### src/rtl/router_ctrl_fsm_if.sv
// Router control bus: packet source, FIFO status and FSM state decodes.
interface router_ctrl_fsm_if #(
  parameter int NUM_CH = 3,
  parameter int ADDR_W = 2
);
  logic              pkt_valid;
  logic [ADDR_W-1:0] data_in;
  logic              fifo_full;
  logic [NUM_CH-1:0] empty;
  logic [NUM_CH-1:0] soft_reset;
  logic              parity_done;
  logic              low_pkt_valid;

  logic              write_enb_reg;
  logic              detect_add;
  logic              lfd_state;
  logic              ld_state;
  logic              laf_state;
  logic              full_state;
  logic              rst_int_reg;
  logic              busy;
  logic [ADDR_W-1:0] addr_out;
  logic              drop_state;
  logic              timeout_err;

  // Controller side
  modport slave (
    input  pkt_valid, data_in, fifo_full, empty, soft_reset, parity_done, low_pkt_valid,
    output write_enb_reg, detect_add, lfd_state, ld_state, laf_state, full_state,
           rst_int_reg, busy, addr_out, drop_state, timeout_err
  );

  // Environment side (source, FIFOs, register block)
  modport master (
    output pkt_valid, data_in, fifo_full, empty, soft_reset, parity_done, low_pkt_valid,
    input  write_enb_reg, detect_add, lfd_state, ld_state, laf_state, full_state,
           rst_int_reg, busy, addr_out, drop_state, timeout_err
  );
endinterface

### src/rtl/router_ctrl_fsm.sv
// Router control FSM: decodes the header address, sequences payload/parity
// writes, stalls on full FIFOs, waits for a busy channel and drops bad or
// timed-out packets. All outputs are registered Moore decodes of the state.
module router_ctrl_fsm #(
  parameter int NUM_CH       = 3,
  parameter int ADDR_W       = 2,
  parameter int WAIT_TIMEOUT = 64
) (
  input  logic              clk,
  input  logic              resetn,
  router_ctrl_fsm_if.slave  bus
);

  localparam int NSEL  = 2 ** ADDR_W;
  localparam int CNT_W = (WAIT_TIMEOUT > 0) ? $clog2(WAIT_TIMEOUT + 1) : 1;
  localparam logic [ADDR_W:0]  LP_NUM_CH   = (ADDR_W + 1)'(NUM_CH);
  localparam logic [CNT_W-1:0] LP_CNT_LAST = CNT_W'((WAIT_TIMEOUT > 0) ? WAIT_TIMEOUT - 1 : 0);

  typedef enum logic [3:0] {
    S_DECODE_ADDRESS,
    S_LOAD_FIRST_DATA,
    S_LOAD_DATA,
    S_LOAD_PARITY,
    S_FIFO_FULL_STATE,
    S_LOAD_AFTER_FULL,
    S_WAIT_TILL_EMPTY,
    S_CHECK_PARITY_ERROR,
    S_DROP_PACKET
  } state_t;

  state_t            r_state;
  state_t            w_nxt_state;
  logic [ADDR_W-1:0] r_addr;
  logic [CNT_W-1:0]  r_wait_cnt;
  logic              r_timeout_err;
  logic              r_write_enb_reg;
  logic              r_detect_add;
  logic              r_lfd_state;
  logic              r_ld_state;
  logic              r_laf_state;
  logic              r_full_state;
  logic              r_rst_int_reg;
  logic              r_busy;
  logic              r_drop_state;

  // Flags padded to the full address space so any address indexes safely;
  // channels beyond NUM_CH read as not-empty / no soft reset.
  logic [NSEL-1:0]   w_empty_pad;
  logic [NSEL-1:0]   w_soft_pad;
  logic              w_hdr_empty;
  logic              w_hdr_bad;
  logic              w_sel_empty;
  logic              w_sel_soft;
  logic              w_wait_expired;
  logic              w_timeout;

  assign w_empty_pad    = NSEL'(bus.empty);
  assign w_soft_pad     = NSEL'(bus.soft_reset);
  assign w_hdr_empty    = w_empty_pad[bus.data_in];
  assign w_hdr_bad      = ({1'b0, bus.data_in} >= LP_NUM_CH);
  assign w_sel_empty    = w_empty_pad[r_addr];
  assign w_sel_soft     = w_soft_pad[r_addr];
  assign w_wait_expired = (WAIT_TIMEOUT > 0) && (r_wait_cnt == LP_CNT_LAST);

  // Next-state selection; a soft reset on the active channel overrides all
  // transitions (and suppresses a coincident timeout) outside DECODE/DROP.
  always_comb begin
    w_nxt_state = r_state;
    w_timeout   = 1'b0;
    unique case (r_state)
      S_DECODE_ADDRESS: begin
        if (bus.pkt_valid) begin
          if (w_hdr_bad)        w_nxt_state = S_DROP_PACKET;
          else if (w_hdr_empty) w_nxt_state = S_LOAD_FIRST_DATA;
          else                  w_nxt_state = S_WAIT_TILL_EMPTY;
        end
      end
      S_LOAD_FIRST_DATA: w_nxt_state = S_LOAD_DATA;
      S_LOAD_DATA: begin
        if (bus.fifo_full)       w_nxt_state = S_FIFO_FULL_STATE;
        else if (!bus.pkt_valid) w_nxt_state = S_LOAD_PARITY;
      end
      S_FIFO_FULL_STATE: begin
        if (!bus.fifo_full) w_nxt_state = S_LOAD_AFTER_FULL;
      end
      S_LOAD_AFTER_FULL: begin
        if (bus.parity_done)        w_nxt_state = S_DECODE_ADDRESS;
        else if (bus.low_pkt_valid) w_nxt_state = S_LOAD_PARITY;
        else                        w_nxt_state = S_LOAD_DATA;
      end
      S_LOAD_PARITY: w_nxt_state = S_CHECK_PARITY_ERROR;
      S_CHECK_PARITY_ERROR: begin
        if (bus.fifo_full) w_nxt_state = S_FIFO_FULL_STATE;
        else               w_nxt_state = S_DECODE_ADDRESS;
      end
      S_WAIT_TILL_EMPTY: begin
        if (w_sel_empty) begin
          w_nxt_state = S_LOAD_FIRST_DATA;
        end else if (w_wait_expired) begin
          w_nxt_state = S_DROP_PACKET;
          w_timeout   = 1'b1;
        end
      end
      S_DROP_PACKET: begin
        if (!bus.pkt_valid) w_nxt_state = S_DECODE_ADDRESS;
      end
      default: w_nxt_state = S_DECODE_ADDRESS;
    endcase
    if (w_sel_soft && (r_state != S_DECODE_ADDRESS) && (r_state != S_DROP_PACKET)) begin
      w_nxt_state = S_DECODE_ADDRESS;
      w_timeout   = 1'b0;
    end
  end

  // State, address latch, wait counter and registered Moore decodes.
  always_ff @(posedge clk or negedge resetn) begin
    if (!resetn) begin
      r_state         <= S_DECODE_ADDRESS;
      r_addr          <= '0;
      r_wait_cnt      <= '0;
      r_timeout_err   <= 1'b0;
      r_detect_add    <= 1'b1;
      r_lfd_state     <= 1'b0;
      r_ld_state      <= 1'b0;
      r_laf_state     <= 1'b0;
      r_full_state    <= 1'b0;
      r_rst_int_reg   <= 1'b0;
      r_drop_state    <= 1'b0;
      r_write_enb_reg <= 1'b0;
      r_busy          <= 1'b0;
    end else begin
      r_state <= w_nxt_state;
      if ((r_state == S_DECODE_ADDRESS) && bus.pkt_valid) r_addr <= bus.data_in;
      if ((r_state == S_WAIT_TILL_EMPTY) && (w_nxt_state == S_WAIT_TILL_EMPTY))
        r_wait_cnt <= (&r_wait_cnt) ? r_wait_cnt : r_wait_cnt + 1'b1;
      else
        r_wait_cnt <= '0;
      r_timeout_err   <= w_timeout;
      r_detect_add    <= (w_nxt_state == S_DECODE_ADDRESS);
      r_lfd_state     <= (w_nxt_state == S_LOAD_FIRST_DATA);
      r_ld_state      <= (w_nxt_state == S_LOAD_DATA);
      r_laf_state     <= (w_nxt_state == S_LOAD_AFTER_FULL);
      r_full_state    <= (w_nxt_state == S_FIFO_FULL_STATE);
      r_rst_int_reg   <= (w_nxt_state == S_CHECK_PARITY_ERROR);
      r_drop_state    <= (w_nxt_state == S_DROP_PACKET);
      r_write_enb_reg <= (w_nxt_state inside {S_LOAD_DATA, S_LOAD_PARITY, S_LOAD_AFTER_FULL});
      r_busy          <= (w_nxt_state inside {S_LOAD_FIRST_DATA, S_LOAD_PARITY, S_FIFO_FULL_STATE,
                                              S_LOAD_AFTER_FULL, S_WAIT_TILL_EMPTY,
                                              S_CHECK_PARITY_ERROR});
    end
  end

  assign bus.write_enb_reg = r_write_enb_reg;
  assign bus.detect_add    = r_detect_add;
  assign bus.lfd_state     = r_lfd_state;
  assign bus.ld_state      = r_ld_state;
  assign bus.laf_state     = r_laf_state;
  assign bus.full_state    = r_full_state;
  assign bus.rst_int_reg   = r_rst_int_reg;
  assign bus.busy          = r_busy;
  assign bus.addr_out      = r_addr;
  assign bus.drop_state    = r_drop_state;
  assign bus.timeout_err   = r_timeout_err;

endmodule

### src/flat_wrapper.sv
// flat-port wrapper written by rule: the top's interface ports become plain ports
module router_ctrl_fsm_flat 
#(
  parameter int NUM_CH       = 3,
  parameter int ADDR_W       = 2,
  parameter int WAIT_TIMEOUT = 64
)
  (clk, resetn, bus_pkt_valid, bus_data_in, bus_fifo_full, bus_empty, bus_soft_reset, bus_parity_done, bus_low_pkt_valid, bus_write_enb_reg, bus_detect_add, bus_lfd_state, bus_ld_state, bus_laf_state, bus_full_state, bus_rst_int_reg, bus_busy, bus_addr_out, bus_drop_state, bus_timeout_err);
  router_ctrl_fsm_if #(.NUM_CH(NUM_CH), .ADDR_W(ADDR_W)) bus_i ();
  input  logic clk;
  input  logic resetn;
  input wire logic [$bits(bus_i.pkt_valid)-1:0] bus_pkt_valid;
  input wire logic [$bits(bus_i.data_in)-1:0] bus_data_in;
  input wire logic [$bits(bus_i.fifo_full)-1:0] bus_fifo_full;
  input wire logic [$bits(bus_i.empty)-1:0] bus_empty;
  input wire logic [$bits(bus_i.soft_reset)-1:0] bus_soft_reset;
  input wire logic [$bits(bus_i.parity_done)-1:0] bus_parity_done;
  input wire logic [$bits(bus_i.low_pkt_valid)-1:0] bus_low_pkt_valid;
  output wire logic [$bits(bus_i.write_enb_reg)-1:0] bus_write_enb_reg;
  output wire logic [$bits(bus_i.detect_add)-1:0] bus_detect_add;
  output wire logic [$bits(bus_i.lfd_state)-1:0] bus_lfd_state;
  output wire logic [$bits(bus_i.ld_state)-1:0] bus_ld_state;
  output wire logic [$bits(bus_i.laf_state)-1:0] bus_laf_state;
  output wire logic [$bits(bus_i.full_state)-1:0] bus_full_state;
  output wire logic [$bits(bus_i.rst_int_reg)-1:0] bus_rst_int_reg;
  output wire logic [$bits(bus_i.busy)-1:0] bus_busy;
  output wire logic [$bits(bus_i.addr_out)-1:0] bus_addr_out;
  output wire logic [$bits(bus_i.drop_state)-1:0] bus_drop_state;
  output wire logic [$bits(bus_i.timeout_err)-1:0] bus_timeout_err;
  assign bus_i.pkt_valid = bus_pkt_valid;
  assign bus_i.data_in = bus_data_in;
  assign bus_i.fifo_full = bus_fifo_full;
  assign bus_i.empty = bus_empty;
  assign bus_i.soft_reset = bus_soft_reset;
  assign bus_i.parity_done = bus_parity_done;
  assign bus_i.low_pkt_valid = bus_low_pkt_valid;
  assign bus_write_enb_reg = bus_i.write_enb_reg;
  assign bus_detect_add = bus_i.detect_add;
  assign bus_lfd_state = bus_i.lfd_state;
  assign bus_ld_state = bus_i.ld_state;
  assign bus_laf_state = bus_i.laf_state;
  assign bus_full_state = bus_i.full_state;
  assign bus_rst_int_reg = bus_i.rst_int_reg;
  assign bus_busy = bus_i.busy;
  assign bus_addr_out = bus_i.addr_out;
  assign bus_drop_state = bus_i.drop_state;
  assign bus_timeout_err = bus_i.timeout_err;
  router_ctrl_fsm #(.NUM_CH(NUM_CH), .ADDR_W(ADDR_W), .WAIT_TIMEOUT(WAIT_TIMEOUT)) u_core (.clk(clk), .resetn(resetn), .bus(bus_i));
endmodule
### config.mk
export PLATFORM = asap7
export DESIGN_NAME = router_ctrl_fsm_flat
export DESIGN_NICKNAME = d
export VERILOG_FILES = /design/src/rtl/router_ctrl_fsm_if.sv /design/src/rtl/router_ctrl_fsm.sv /design/src/flat_wrapper.sv
export SDC_FILE = /design/constraint.sdc
export NUM_CORES = 1
export LEC_CHECK = 0
export ABC_CLOCK_PERIOD_IN_PS = 280
export BUFFER_PORTS_ARGS = -buffer_cell BUFx2_ASAP7_75t_R
export CAP_MARGIN = 20
export CORE_ASPECT_RATIO = 0.8
export CORE_MARGIN = 1
export CORE_UTILIZATION = 40
export CORNER = BC
export DETAILED_ROUTE_END_ITERATION = 8
export RECOVER_POWER = 50
export REMOVE_ABC_BUFFERS = 1
export SETUP_SLACK_MARGIN = 2.0
export SYNTH_ARGS = -nofsm -noshare
export SYNTH_HDL_FRONTEND = slang
export SYNTH_SLANG_ARGS = --single-unit
### constraint.sdc
# times in ps, capacitances in fF
create_clock -name clk -period 280 [get_ports clk]
set_input_delay 14 -clock clk [delete_from_list [all_inputs] [get_ports clk]]
set_output_delay 14 -clock clk [all_outputs]
set_load 3 [all_outputs]
Yosys cells after proc, flatten, opt, wreduce, memory -nomap -nowiden. Cells that the tools add are included.

Logic and storage cells: 72. Flip-flop bits (word level): 23. Bits of input ports: 14. Output and inout port bits: 12.

$add $sub $neg: 1. Order comparisons: 3. Eq/ne operators: 19. Reductions and logical operators: 10. Muxes and demuxes: 26.

Operators by type and width (number): 2-to-1 mux 4 bit (10); one-hot mux 4 bit (9 select lines) (1); equality test 4 x 3 -> 1 bit (second input constant) (8); equality test 4 x 2 -> 1 bit (second input constant) (4); 2-to-1 mux 7 bit (2); equality test 4 x 1 -> 1 bit (second input constant) (2); equality test 4 bit (second input constant) (2); logical NOT 4 bit (2); 2-to-1 mux 1 bit (8); adder 7 x 1 -> 7 bit (second input constant) (1); equality test 7 x 6 -> 1 bit (second input constant) (1); AND reduction 7 bit (1); binary-select mux 1 bit (select 2 bit) (3); less-than comparator 2 x 3 -> 1 bit (second input constant) (2); 2-to-1 mux 3 bit (2); nonzero test 6 bit (1); logical AND 1 bit (4); inequality test 4 bit (second input constant) (1); nonzero test 4 bit (1); nonzero test 3 bit (1); greater-or-equal comparator 2 bit (second input constant) (1); inequality test 2 bit (second input constant) (1).

Logic depth before layout (Yosys ltp). Gate-level depths: netlist (run 1).

Depth in word-level cells: 10. Gate-level depth with buffers: 8. Depth with buffers taken out: 7.

Least setup slack after synthesis (run 1). Ideal clock, no wire load.

Path kind: flip-flop to flip-flop. From: register u_core.r_state[0]. To: register u_core.r_ld_state (netlist: u_core.bus.ld_state). Path slack: 65.0 ps. Cell stages (with the launch flop): 9. Arrival time: 200.1 ps. Setup time: 14.9 ps. Buffers on the path: 1. Cells stage by stage: DFFASRHQNx1 > AND2x4 > AND4x1 > BUFx6f > OAI21x1 > OA31x2 > AO21x2 > INVx5 > AND4x2.

Longest elaborated chain between the ends: 5.

Ends and longest elaborated chain: from (decl) (line router_ctrl_fsm.sv:31) `state_t r_state;`; from (signal assigned) (line router_ctrl_fsm.sv:132) `r_state <= w_nxt_state;`; parallel branches: the longest is 3 deep, another holds one-hot mux 4 bit (9 select lines); 2-to-1 mux 4 bit * (line router_ctrl_fsm.sv:109) `if (w_sel_soft && (r_state != S_DECODE_ADDRESS) && (r_state != S_DROP_PACKET)) begin`; via u_core.w_nxt_state[1] (line router_ctrl_fsm.sv:32) `state_t w_nxt_state;`; equality test 4 x 2 -> 1 bit * (line router_ctrl_fsm.sv:141) `r_ld_state <= (w_nxt_state == S_LOAD_DATA);`; to (signal assigned) (line router_ctrl_fsm.sv:141); to (decl) (line router_ctrl_fsm.sv:39) `logic r_ld_state;`.

Mark *: on every way through the listed nets, which the timed path passes. A chain may end at the register's enable or synchronous reset.

Worst setup path after layout (run 1).
From: register u_core.r_state[0]. To: register u_core.r_wait_cnt[5].

Longest elaborated chain between the ends: 7.

Ends and longest elaborated chain: parallel branches: the longest is 3 deep, another holds one-hot mux 4 bit (9 select lines); 2-to-1 mux 4 bit * (line router_ctrl_fsm.sv:109); via u_core.w_nxt_state[1] (line router_ctrl_fsm.sv:32); equality test 4 x 3 -> 1 bit * (line router_ctrl_fsm.sv:134) `if ((r_state == S_WAIT_TILL_EMPTY) && (w_nxt_state == S_WAIT_TILL_EMPTY))`; logical AND 1 bit * (line router_ctrl_fsm.sv:134); inequality test 2 bit (no line) or 2-to-1 mux 7 bit (tied branches); to (signal assigned) (line router_ctrl_fsm.sv:135) `r_wait_cnt <= (&r_wait_cnt) ? r_wait_cnt : r_wait_cnt + 1'b1;`; to (decl) (line router_ctrl_fsm.sv:34) `logic [CNT_W-1:0] r_wait_cnt;`.

Marked as above.

==> results of run 1 <==
[Yosys cell counts (all sizes together)]
cell type	instances	area, um^2
NOR2	6	0.525
AOI211	2	0.350
INV	25	1.18
AND4	8	0.904
AO22	1	0.131
NAND2	4	0.350
AO21	13	1.15
AO32	5	0.583
OA31	1	0.219
OR3	2	0.175
AOI21	5	0.583
OAI21	5	0.583
AND2	8	0.758
AND5	1	0.117
OR2	1	0.0875
AND3	11	0.962
OA211	2	0.233
OR4	2	0.219
TIEHI	1	0.0437
BUF	2	0.292
XOR2	1	0.160
DFFASRHQN	22	8.34
MAJ	1	0.131
XNOR2	1	0.160
NOR3	1	0.292
[routing by layer]
| metal | track usage | up-vias | wire [um] |
|---|---|---|---|
| M3 | 0.112 | 90 | 162 |
| M7 | 0 | - | 0 |
| M5 | 0.0197 | 0 | 19 |
| M6 | 0 | 0 | 0 |
| M2 | 0.121 | 715 | 120 |
| M4 | 0.0234 | 21 | 29 |
| M1 | - | 539 | - |
[layout by cell type (no fill, tap or decap), types with 4 or more instances in the layout]
cell,synthesis,layout
BUFx2,0,35
INVx1,22,22
DFFASRHQNx1,22,22
TIEHIx1,1,22
AO21x1,12,12
AND3x1,11,11
AND2x2,7,7
AND4x2,6,6
NOR2x1,6,6
AOI21x1,5,5
AO32x1,5,5
OAI21x1,5,5
NAND2x1,4,4
[report_power, final]
part | internal (mW) | switching [mW] | total (mW) | leakage, nW
Sequential | 0.131 | 0.0324 | 0.164 | 2.31
Clock | 0.0167 | 0.0372 | 0.0539 | 0.179
Combinational | 0.122 | 0.163 | 0.285 | 7.74
[what timing repair did]
action | 4_1_cts | 5_1_grt
endpoints found under the hold margin | 24 | 0
hold buffers | 7 | 0
endpoints found under the setup margin | 0 | 0
[cells by family after synthesis]
| logic type | Yosys count |
|---|---|
| AOI/OAI and AO/OA | 34 |
| xor gates and xnor gates | 2 |
| adders and majority gates | 1 |
| buffers and inverters | 27 |
| DFF | 22 |
| other | 1 |
| and+or+nand+nor | 44 |
[worst max-delay path, cell delays in order (launching register included)]
cell and delay (ps):
DFFASRHQNx1 59, AND2x4 22, AND4x1 41, OAI21x1 13
OA31x2 26, AO21x2 25, INVx5 11, AND4x2 26
[worst max path at each step]
stage                                       to  slack (ps)  depth (start not counted)
after floorplan            u_core.bus.ld_state          61                          7
after global placement    u_core.r_wait_cnt[5]          54                          7
after detailed placement  u_core.r_wait_cnt[5]          49                          7
after CTS                 u_core.r_wait_cnt[5]          43                          7
after global routing      u_core.r_wait_cnt[5]          36                          7
final                     u_core.r_wait_cnt[5]          40                          7
[final cells by class]
cell class	count	share of cell area
repair buffers	32	0.101
inverters	25	0.0512
clock buffers	3	0.00948
well taps	44	0.0556
multi-input cells	81	0.376
clock inverters	1	0.00316
tie cells	22	0.0417
flip-flops and latches	22	0.362
[stage by stage]
stage               std cells  hold WS (ps)
global route              230          3.44
floorplan                 150         -11.8
detailed placement        219          26.3
finish                    230          4.54
CTS                       230          3.21
global placement          219          25.7
==> metrics.cfg, run 1 <==
[floorplanning]
die_y_um=8.09
ioPinCount=26
start_util=0.413
die_w_um=9.61
die-area_um2=77.7
num_rows=22
coreArea_um2=44.9

[sta]
timing.final.crit_share=0.855
finalCriticalPeriod_ps=240
setup_ws_ps=40.5
hold_violations=0
rsz0062_at_grt=false
finalSetupViolCount=0
slew_headroom=0.787
worstMarginPinSlew_ps=68.1
finalMaxSlewViolations=0
fmaxAchievable_mhz=4180
fin_tns_setup_ps=0
clock_skew_ps=3.55

[cts]
clock_path_buffers=2
post_cts_resized=0
cts.clk_slew.worst_paths_ps=29
htree_levels=1
cts_made_buffers=3
clkSinkCount=22
clock-root-buffer=BUFx2
insertion_delay_ps=35
cts_tree=done
postCtsSetupBuffers=0

[yosys]
synth-simple-area-share=0.237
ys_ff_latch=22
ys_seq_area_frac=0.450
syn-cell-area_um2=18.5
avgSynthCellArea_um2=0.141
yosysWarningCount=1
synthCells=131
synth_comb_area_leader=simple AND/OR/NAND/NOR gates
synthAdderAreaFrac=0.00708
synthDistinctLibCells=31
synth-xor-area-share=0.0173
synth_compound_gate_area_share=0.207

[setup_path]
r2r-start=u_core.r_state[0]
cp.required_ps=302
reg2reg_depth=7
cp-end-kind=flip-flop
worst-setup-path-type=reg2reg
reg2reg_setup_slack_ps=40
reg2reg_to=u_core.r_wait_cnt[5]
crit_start=u_core.r_state[0]
cp.arrival_ps=262
start_kind=flip-flop
path_max_fanout=10

[grt]
grt_pass1_vias=1312
grt_max_degree=22
groute.usage.overall=0.0562
grt_first_pass_wirelength_um=567
overflow=0

[cells_and_area]
largest_register_ff_count=7
num_antenna_cells=0
register_area_um2=8.34
post-route-cell-area_um2=23.1
largest-register=u_core.r_wait_cnt
drive_gt1_frac=0.339
area_growth_pct=24.5
multi_input_area_um2=8.68
fill_cells=262
layout.nets=201
final_core_utilization=0.514

[outcome]
status=finished, final reports clean

[worst_hold_path]
min_from=bus_pkt_valid
hold_depth=4
holdPathEnd=u_core.bus.drop_state
min_path_type=in2reg

[routing]
viasPerCell=5.93
drt_iter0_drc=32
ant_nets=0
vias=1365
drt-total-wl_um=331
firstDrtPassIters=4
drc=0
wire_per_inst_um=1.44

[place]
io_buffers=25
dpl_cell_area_um2=22.3
dp_hpwl_um=269
post-place-ws_ps=49.0
gp_congestion=0.523

[power_and_ir_drop]
vdd_ir_drop_max_v=0.00534
p_per_area_mw_per_mm2=21800
leakagePower_nw=10.2
p_total_mw=0.503

[flow_run]
cap_violations=0

(Power assumes the default switching activity.)
==> run 2: changes to the inputs <==
- ABC_AREA: not set -> 1
==> metrics.cfg, run 2 <==
[outcome]
status=finished, final reports clean

[sta]
worstMarginPinSlew_ps=69.6
timing.final.crit_share=0.841
finalMaxSlewViolations=0
fin_tns_setup_ps=0
clock_skew_ps=4.11
finalSetupViolCount=0
hold_ws_ps=4.18
rsz0062_at_grt=false
slew_headroom=0.782
finalCriticalPeriod_ps=236
fmaxAchievable_mhz=4250
hold_violations=0

[routing]
ant_nets=0
viasPerCell=5.22
wire_per_inst_um=1.29
drt-total-wl_um=371
drc=0
vias=1504
firstDrtPassIters=2
drt_iter0_drc=14

[yosys]
synth-simple-area-share=0.384
yosys-top-cells-count=INVx1, NAND2x1, DFFASRHQNx1
synthDistinctLibCells=25
synth-xor-area-share=0.0200
synth_compound_gate_area_share=0.149
ys_seq_area_frac=0.348
synth.top_cell.area_share=0.348
async_flop_share=1.00
synth_ff_type=DFFASRHQNx1
synth_comb_area_leader=simple AND/OR/NAND/NOR gates
ys_top_cells_by_area=DFFASRHQNx1, NAND2x1, AOI21x1
synth.most_common_cell=INVx1
ys_ff_latch=22
avgSynthCellArea_um2=0.130
synth_top_area_cell=DFFASRHQNx1
syn-cell-area_um2=24.0
synthCells=184
synthAdderAreaFrac=0
yosysWarningCount=1

[grt]
groute.usage.overall=0.0545
grt_first_pass_wirelength_um=673
grt_max_degree=22
overflow=0
grt_pass1_vias=1530

[cells_and_area]
area_growth_pct=19.1
num_antenna_cells=0
drive_gt1_frac=0.303
largest-register=u_core.r_wait_cnt
final_cell_mix=BUFx2, INVx1, NAND2x1
fill_cells=344
largest_register_ff_count=7
register_area_um2=8.34
layout.nets=253
multi_input_area_um2=13.3
layout_commonest_cell=BUFx2

[floorplanning]
num_rows=25
ioPinCount=26
die_w_um=10.7
die_y_um=8.93
die-area_um2=95.2
coreArea_um2=58.0
start_util=0.414

[power_and_ir_drop]
p_per_area_mw_per_mm2=20900
leakagePower_nw=14.1
vdd_ir_drop_max_v=0.00494
internal_power_mw=0.276
p_clk_frac=0.090
p_sw_frac=0.537
seqPwrFrac=0.262
combPwrFrac=0.648
power.switching_mw=0.321

[worst_hold_path]
min_path_type=in2reg

[setup_path]
worst-setup-path-type=reg2reg
path_max_fanout=7
cp.arrival_ps=257
cp.required_ps=302
start_kind=flip-flop
cp-end-kind=flip-flop

[cts]
cts.clk_slew.worst_paths_ps=29
clock_path_buffers=2
cts_hold_buf=5
htree_levels=1
clkSinkCount=22
clock-root-buffer=BUFx2
insertion_delay_ps=36
cts_made_buffers=3
post_cts_resized=0
postCtsSetupBuffers=0
cts_tree=done

[flow_run]
cap_violations=0

[place]
io_buffers=25
dp_hpwl_um=316
gp_congestion=0.531

run 2: cell types whose count changed after synthesis, sizes merged, moves of 8 or more:
| cell | change |
|---|---|
| NOR2 | +21 |
| AOI21 | +10 |
| AO21 | -10 |
| INV | +13 |
| AND4 | -8 |
| NAND2 | +31 |
run 2: path summary, 6_finish.rpt:
check,start,endpoint,slack (ps),cells past startpoint
min in group asynchronous,resetn,u_core.bus.detect_add,11,5
worst max register to register,u_core.bus.addr_out[0],u_core.r_wait_cnt[6],44,9
worst min register to register,u_core.r_wait_cnt[6],u_core.r_wait_cnt[6],42,1
worst max-delay path,u_core.bus.addr_out[0],u_core.r_wait_cnt[6],44,9
max in group asynchronous,resetn,u_core.r_state[2],233,5
worst min-delay path,bus_data_in[0],u_core.bus.addr_out[0],4,3
run 2: per-layer routing:
layer / wire length [um] / up-vias / track usage
M7: 0 / - / 0
M6: 0 / 0 / 0
M5: 12 / 0 / 0.0146
M4: 22 / 14 / 0.0172
M3: 174 / 43 / 0.106
M2: 162 / 802 / 0.127
M1: - / 645 / -
run 2: worst max-delay path, cell delays in order (launching register included):
cell         delay, ps
DFFASRHQNx1         72
OAI21x1             25
NOR2x2              12
NOR2x2              11
NAND2x2             12
INVx4                9
NAND2x2              8
AOI21x1             25
NAND2x2             28
AOI21x1             15
run 2: logic make-up after synthesis:
family | Yosys count
flip-flops | 22
XOR/XNOR | 3
other | 1
AO/OA/AOI/OAI | 31
buffers and inverters | 41
AND/OR/NAND/NOR | 86
run 2: power groups by stage:
stage               Combinational, mW  Clock [mW]  Sequential, mW
global placement                0.388           0           0.160
global route                    0.408      0.0584           0.159
floorplan                       0.319           0           0.165
finish                          0.387      0.0537           0.157
CTS                             0.390      0.0559           0.157
detailed placement              0.388           0           0.160
run 2: final cells by class:
type                    instances  area share
multi-input cells             120       0.464
flip-flops and latches         22       0.292
repair buffers                 32      0.0826
inverters                      38      0.0668
well taps                      50      0.0510
tie cells                      22      0.0337
clock buffers                   3     0.00765
clock inverters                 1     0.00255
run 2: stage by stage:
| step | cells | power, mW | area (um^2) | utilization | setup WS [ps] |
|---|---|---|---|---|---|
| final | 288 | 0.597 | 28.6 | 0.493 | 44.4 |
| after global routing | 288 | 0.626 | 28.6 | 0.493 | 33.7 |
| after CTS | 288 | 0.603 | 28.6 | 0.493 | 44.8 |
| after detailed placement | 279 | 0.548 | 27.9 | 0.482 | 50.5 |
| after global placement | 279 | 0.548 | 27.9 | 0.482 | 51.3 |
| after floorplan | 202 | 0.484 | 24.5 | - | 51.3 |
==> run 3: changes to the inputs <==
- ABC_CLOCK_PERIOD_IN_PS: 280 -> 230
- clock period: 280 -> 230 ps (I/O delays scaled with it)
==> metrics.cfg, run 3 (synthesis gave the netlist of run 2 again) <==
[floorplanning]
die_y_um=8.93
die-area_um2=95.2
num_rows=25
die_w_um=10.7
ioPinCount=26
start_util=0.414
coreArea_um2=58.0

[sta]
finalCriticalPeriod_ps=217
finalSetupViolCount=0
clock_skew_ps=3.13
fin_tns_setup_ps=0
rsz0062_at_grt=false
slew_headroom=0.781
setup_ws_ps=13.3
fmaxAchievable_mhz=4610
finalMaxSlewViolations=0
timing.final.crit_share=0.942
hold_violations=0
worstMarginPinSlew_ps=70.1

[worst_hold_path]
min_from=bus_data_in[0]
min_path_type=in2reg
hold_depth=3
holdPathEnd=u_core.bus.addr_out[0]

[cells_and_area]
drive_gt1_frac=0.322
post-route-cell-area_um2=29.3
final_cell_mix=BUFx2, INVx1, NAND2x1
multi_input_area_um2=13.3
largest-register=u_core.r_wait_cnt
num_antenna_cells=0
fill_cells=322
layout_commonest_cell=BUFx2
final_core_utilization=0.506
layout.nets=260
largest_register_ff_count=7
register_area_um2=8.34
area_growth_pct=22.2

[place]
post-place-ws_ps=10.0
dp_hpwl_um=322
io_buffers=25
dpl_cell_area_um2=28.4
gp_congestion=0.538

[routing]
ant_nets=0
wire_per_inst_um=1.28
viasPerCell=5.35
drt-total-wl_um=378
drt_iter0_drc=44
firstDrtPassIters=2
drc=0
vias=1577

[power_and_ir_drop]
seqPwrFrac=0.242
p_total_mw=0.760
leakagePower_nw=15.0
power.switching_mw=0.395
internal_power_mw=0.365
vdd_ir_drop_max_v=0.00528
p_per_area_mw_per_mm2=25900
p_sw_frac=0.519
combPwrFrac=0.674
p_clk_frac=0.084

[grt]
overflow=0
grt_pass1_vias=1475
grt_first_pass_wirelength_um=658
groute.usage.overall=0.0528
grt_max_degree=22

[setup_path]
reg2reg_to=u_core.bus.lfd_state
reg2reg_depth=9
cp.arrival_ps=239
start_kind=flip-flop
cp-end-kind=flip-flop
worst-setup-path-type=reg2reg
path_max_fanout=5
cp.required_ps=252
r2r-start=u_core.r_state[1]
reg2reg_setup_slack_ps=13

[cts]
cts.clk_slew.worst_paths_ps=27
clkSinkCount=22
insertion_delay_ps=35
cts_made_buffers=3
clock_path_buffers=2
clock-root-buffer=BUFx2
cts_tree=done
htree_levels=1

[flow_run]
cap_violations=0

[outcome]
status=finished, final reports clean

==> run 3: worst max-delay path by stage <==
stage	startpoint	end	slack, ps	cells past startpoint
3_3_place_gp	u_core.r_state[1]	u_core.bus.lfd_state	13	9
6_report	u_core.r_state[1]	u_core.bus.lfd_state	13	9
4_1_cts	u_core.r_state[0]	u_core.bus.lfd_state	5	9
2_1_floorplan	u_core.r_state[0]	u_core.bus.ld_state	1	9
5_1_grt	u_core.r_state[1]	u_core.bus.lfd_state	5	9
3_5_place_dp	u_core.r_state[0]	u_core.bus.lfd_state	10	9
==> run 3: metal layers <==
metal / global-route usage / vias up / wire (um)
M1: - / 659 / -
M6: 0 / 0 / 0
M5: 0.0114 / 0 / 11
M7: 0 / - / 0
M4: 0.0176 / 13 / 27
M3: 0.0954 / 57 / 170
M2: 0.134 / 848 / 169
==> run 3: critical path, stage by stage, from the launching register on <==
cell and delay, ps:
DFFASRHQNx1 59, NAND2x2 21, NOR2x2 16, NAND2x1 22, NOR2x1 12, NAND2x1 15
NAND2x1 9, OAI21x1 20, NAND2x1 18, NOR3x1 10
==> run 3: power groups by stage <==
| stage | Clock, mW | Sequential [mW] | Combinational, mW |
|---|---|---|---|
| after CTS | 0.0662 | 0.191 | 0.501 |
| after detailed placement | 0 | 0.195 | 0.498 |
| after global placement | 0 | 0.194 | 0.500 |
| after floorplan | 0 | 0.201 | 0.388 |
| after global routing | 0.0694 | 0.186 | 0.538 |
| final | 0.0636 | 0.184 | 0.512 |
==> run 3: what timing repair did <==
item,in CTS,in global routing
endpoints found under the setup margin,0,4
hold buffers,5,0
resized for setup,0,0
setup buffers,0,2
endpoints found under the hold margin,22,0
==> run 3: area by class of cell <==
| type | count | share of cell area |
|---|---|---|
| Tie cell | 22 | 0.0328 |
| Sequential cell | 22 | 0.284 |
| Clock buffer | 3 | 0.00746 |
| Clock inverter | 1 | 0.00249 |
| Tap cell | 50 | 0.0497 |
| Timing Repair Buffer | 39 | 0.105 |
| Multi-Input combinational cell | 120 | 0.453 |
| Inverter | 38 | 0.0651 |
==> run 3: per-stage QoR <==
stage / hold WS [ps] / std cells
after global routing: 1.30 / 295
after global placement: 23.1 / 284
after detailed placement: 23.3 / 284
after floorplan: -14.3 / 202
final: 2.26 / 295
after CTS: 1.48 / 293
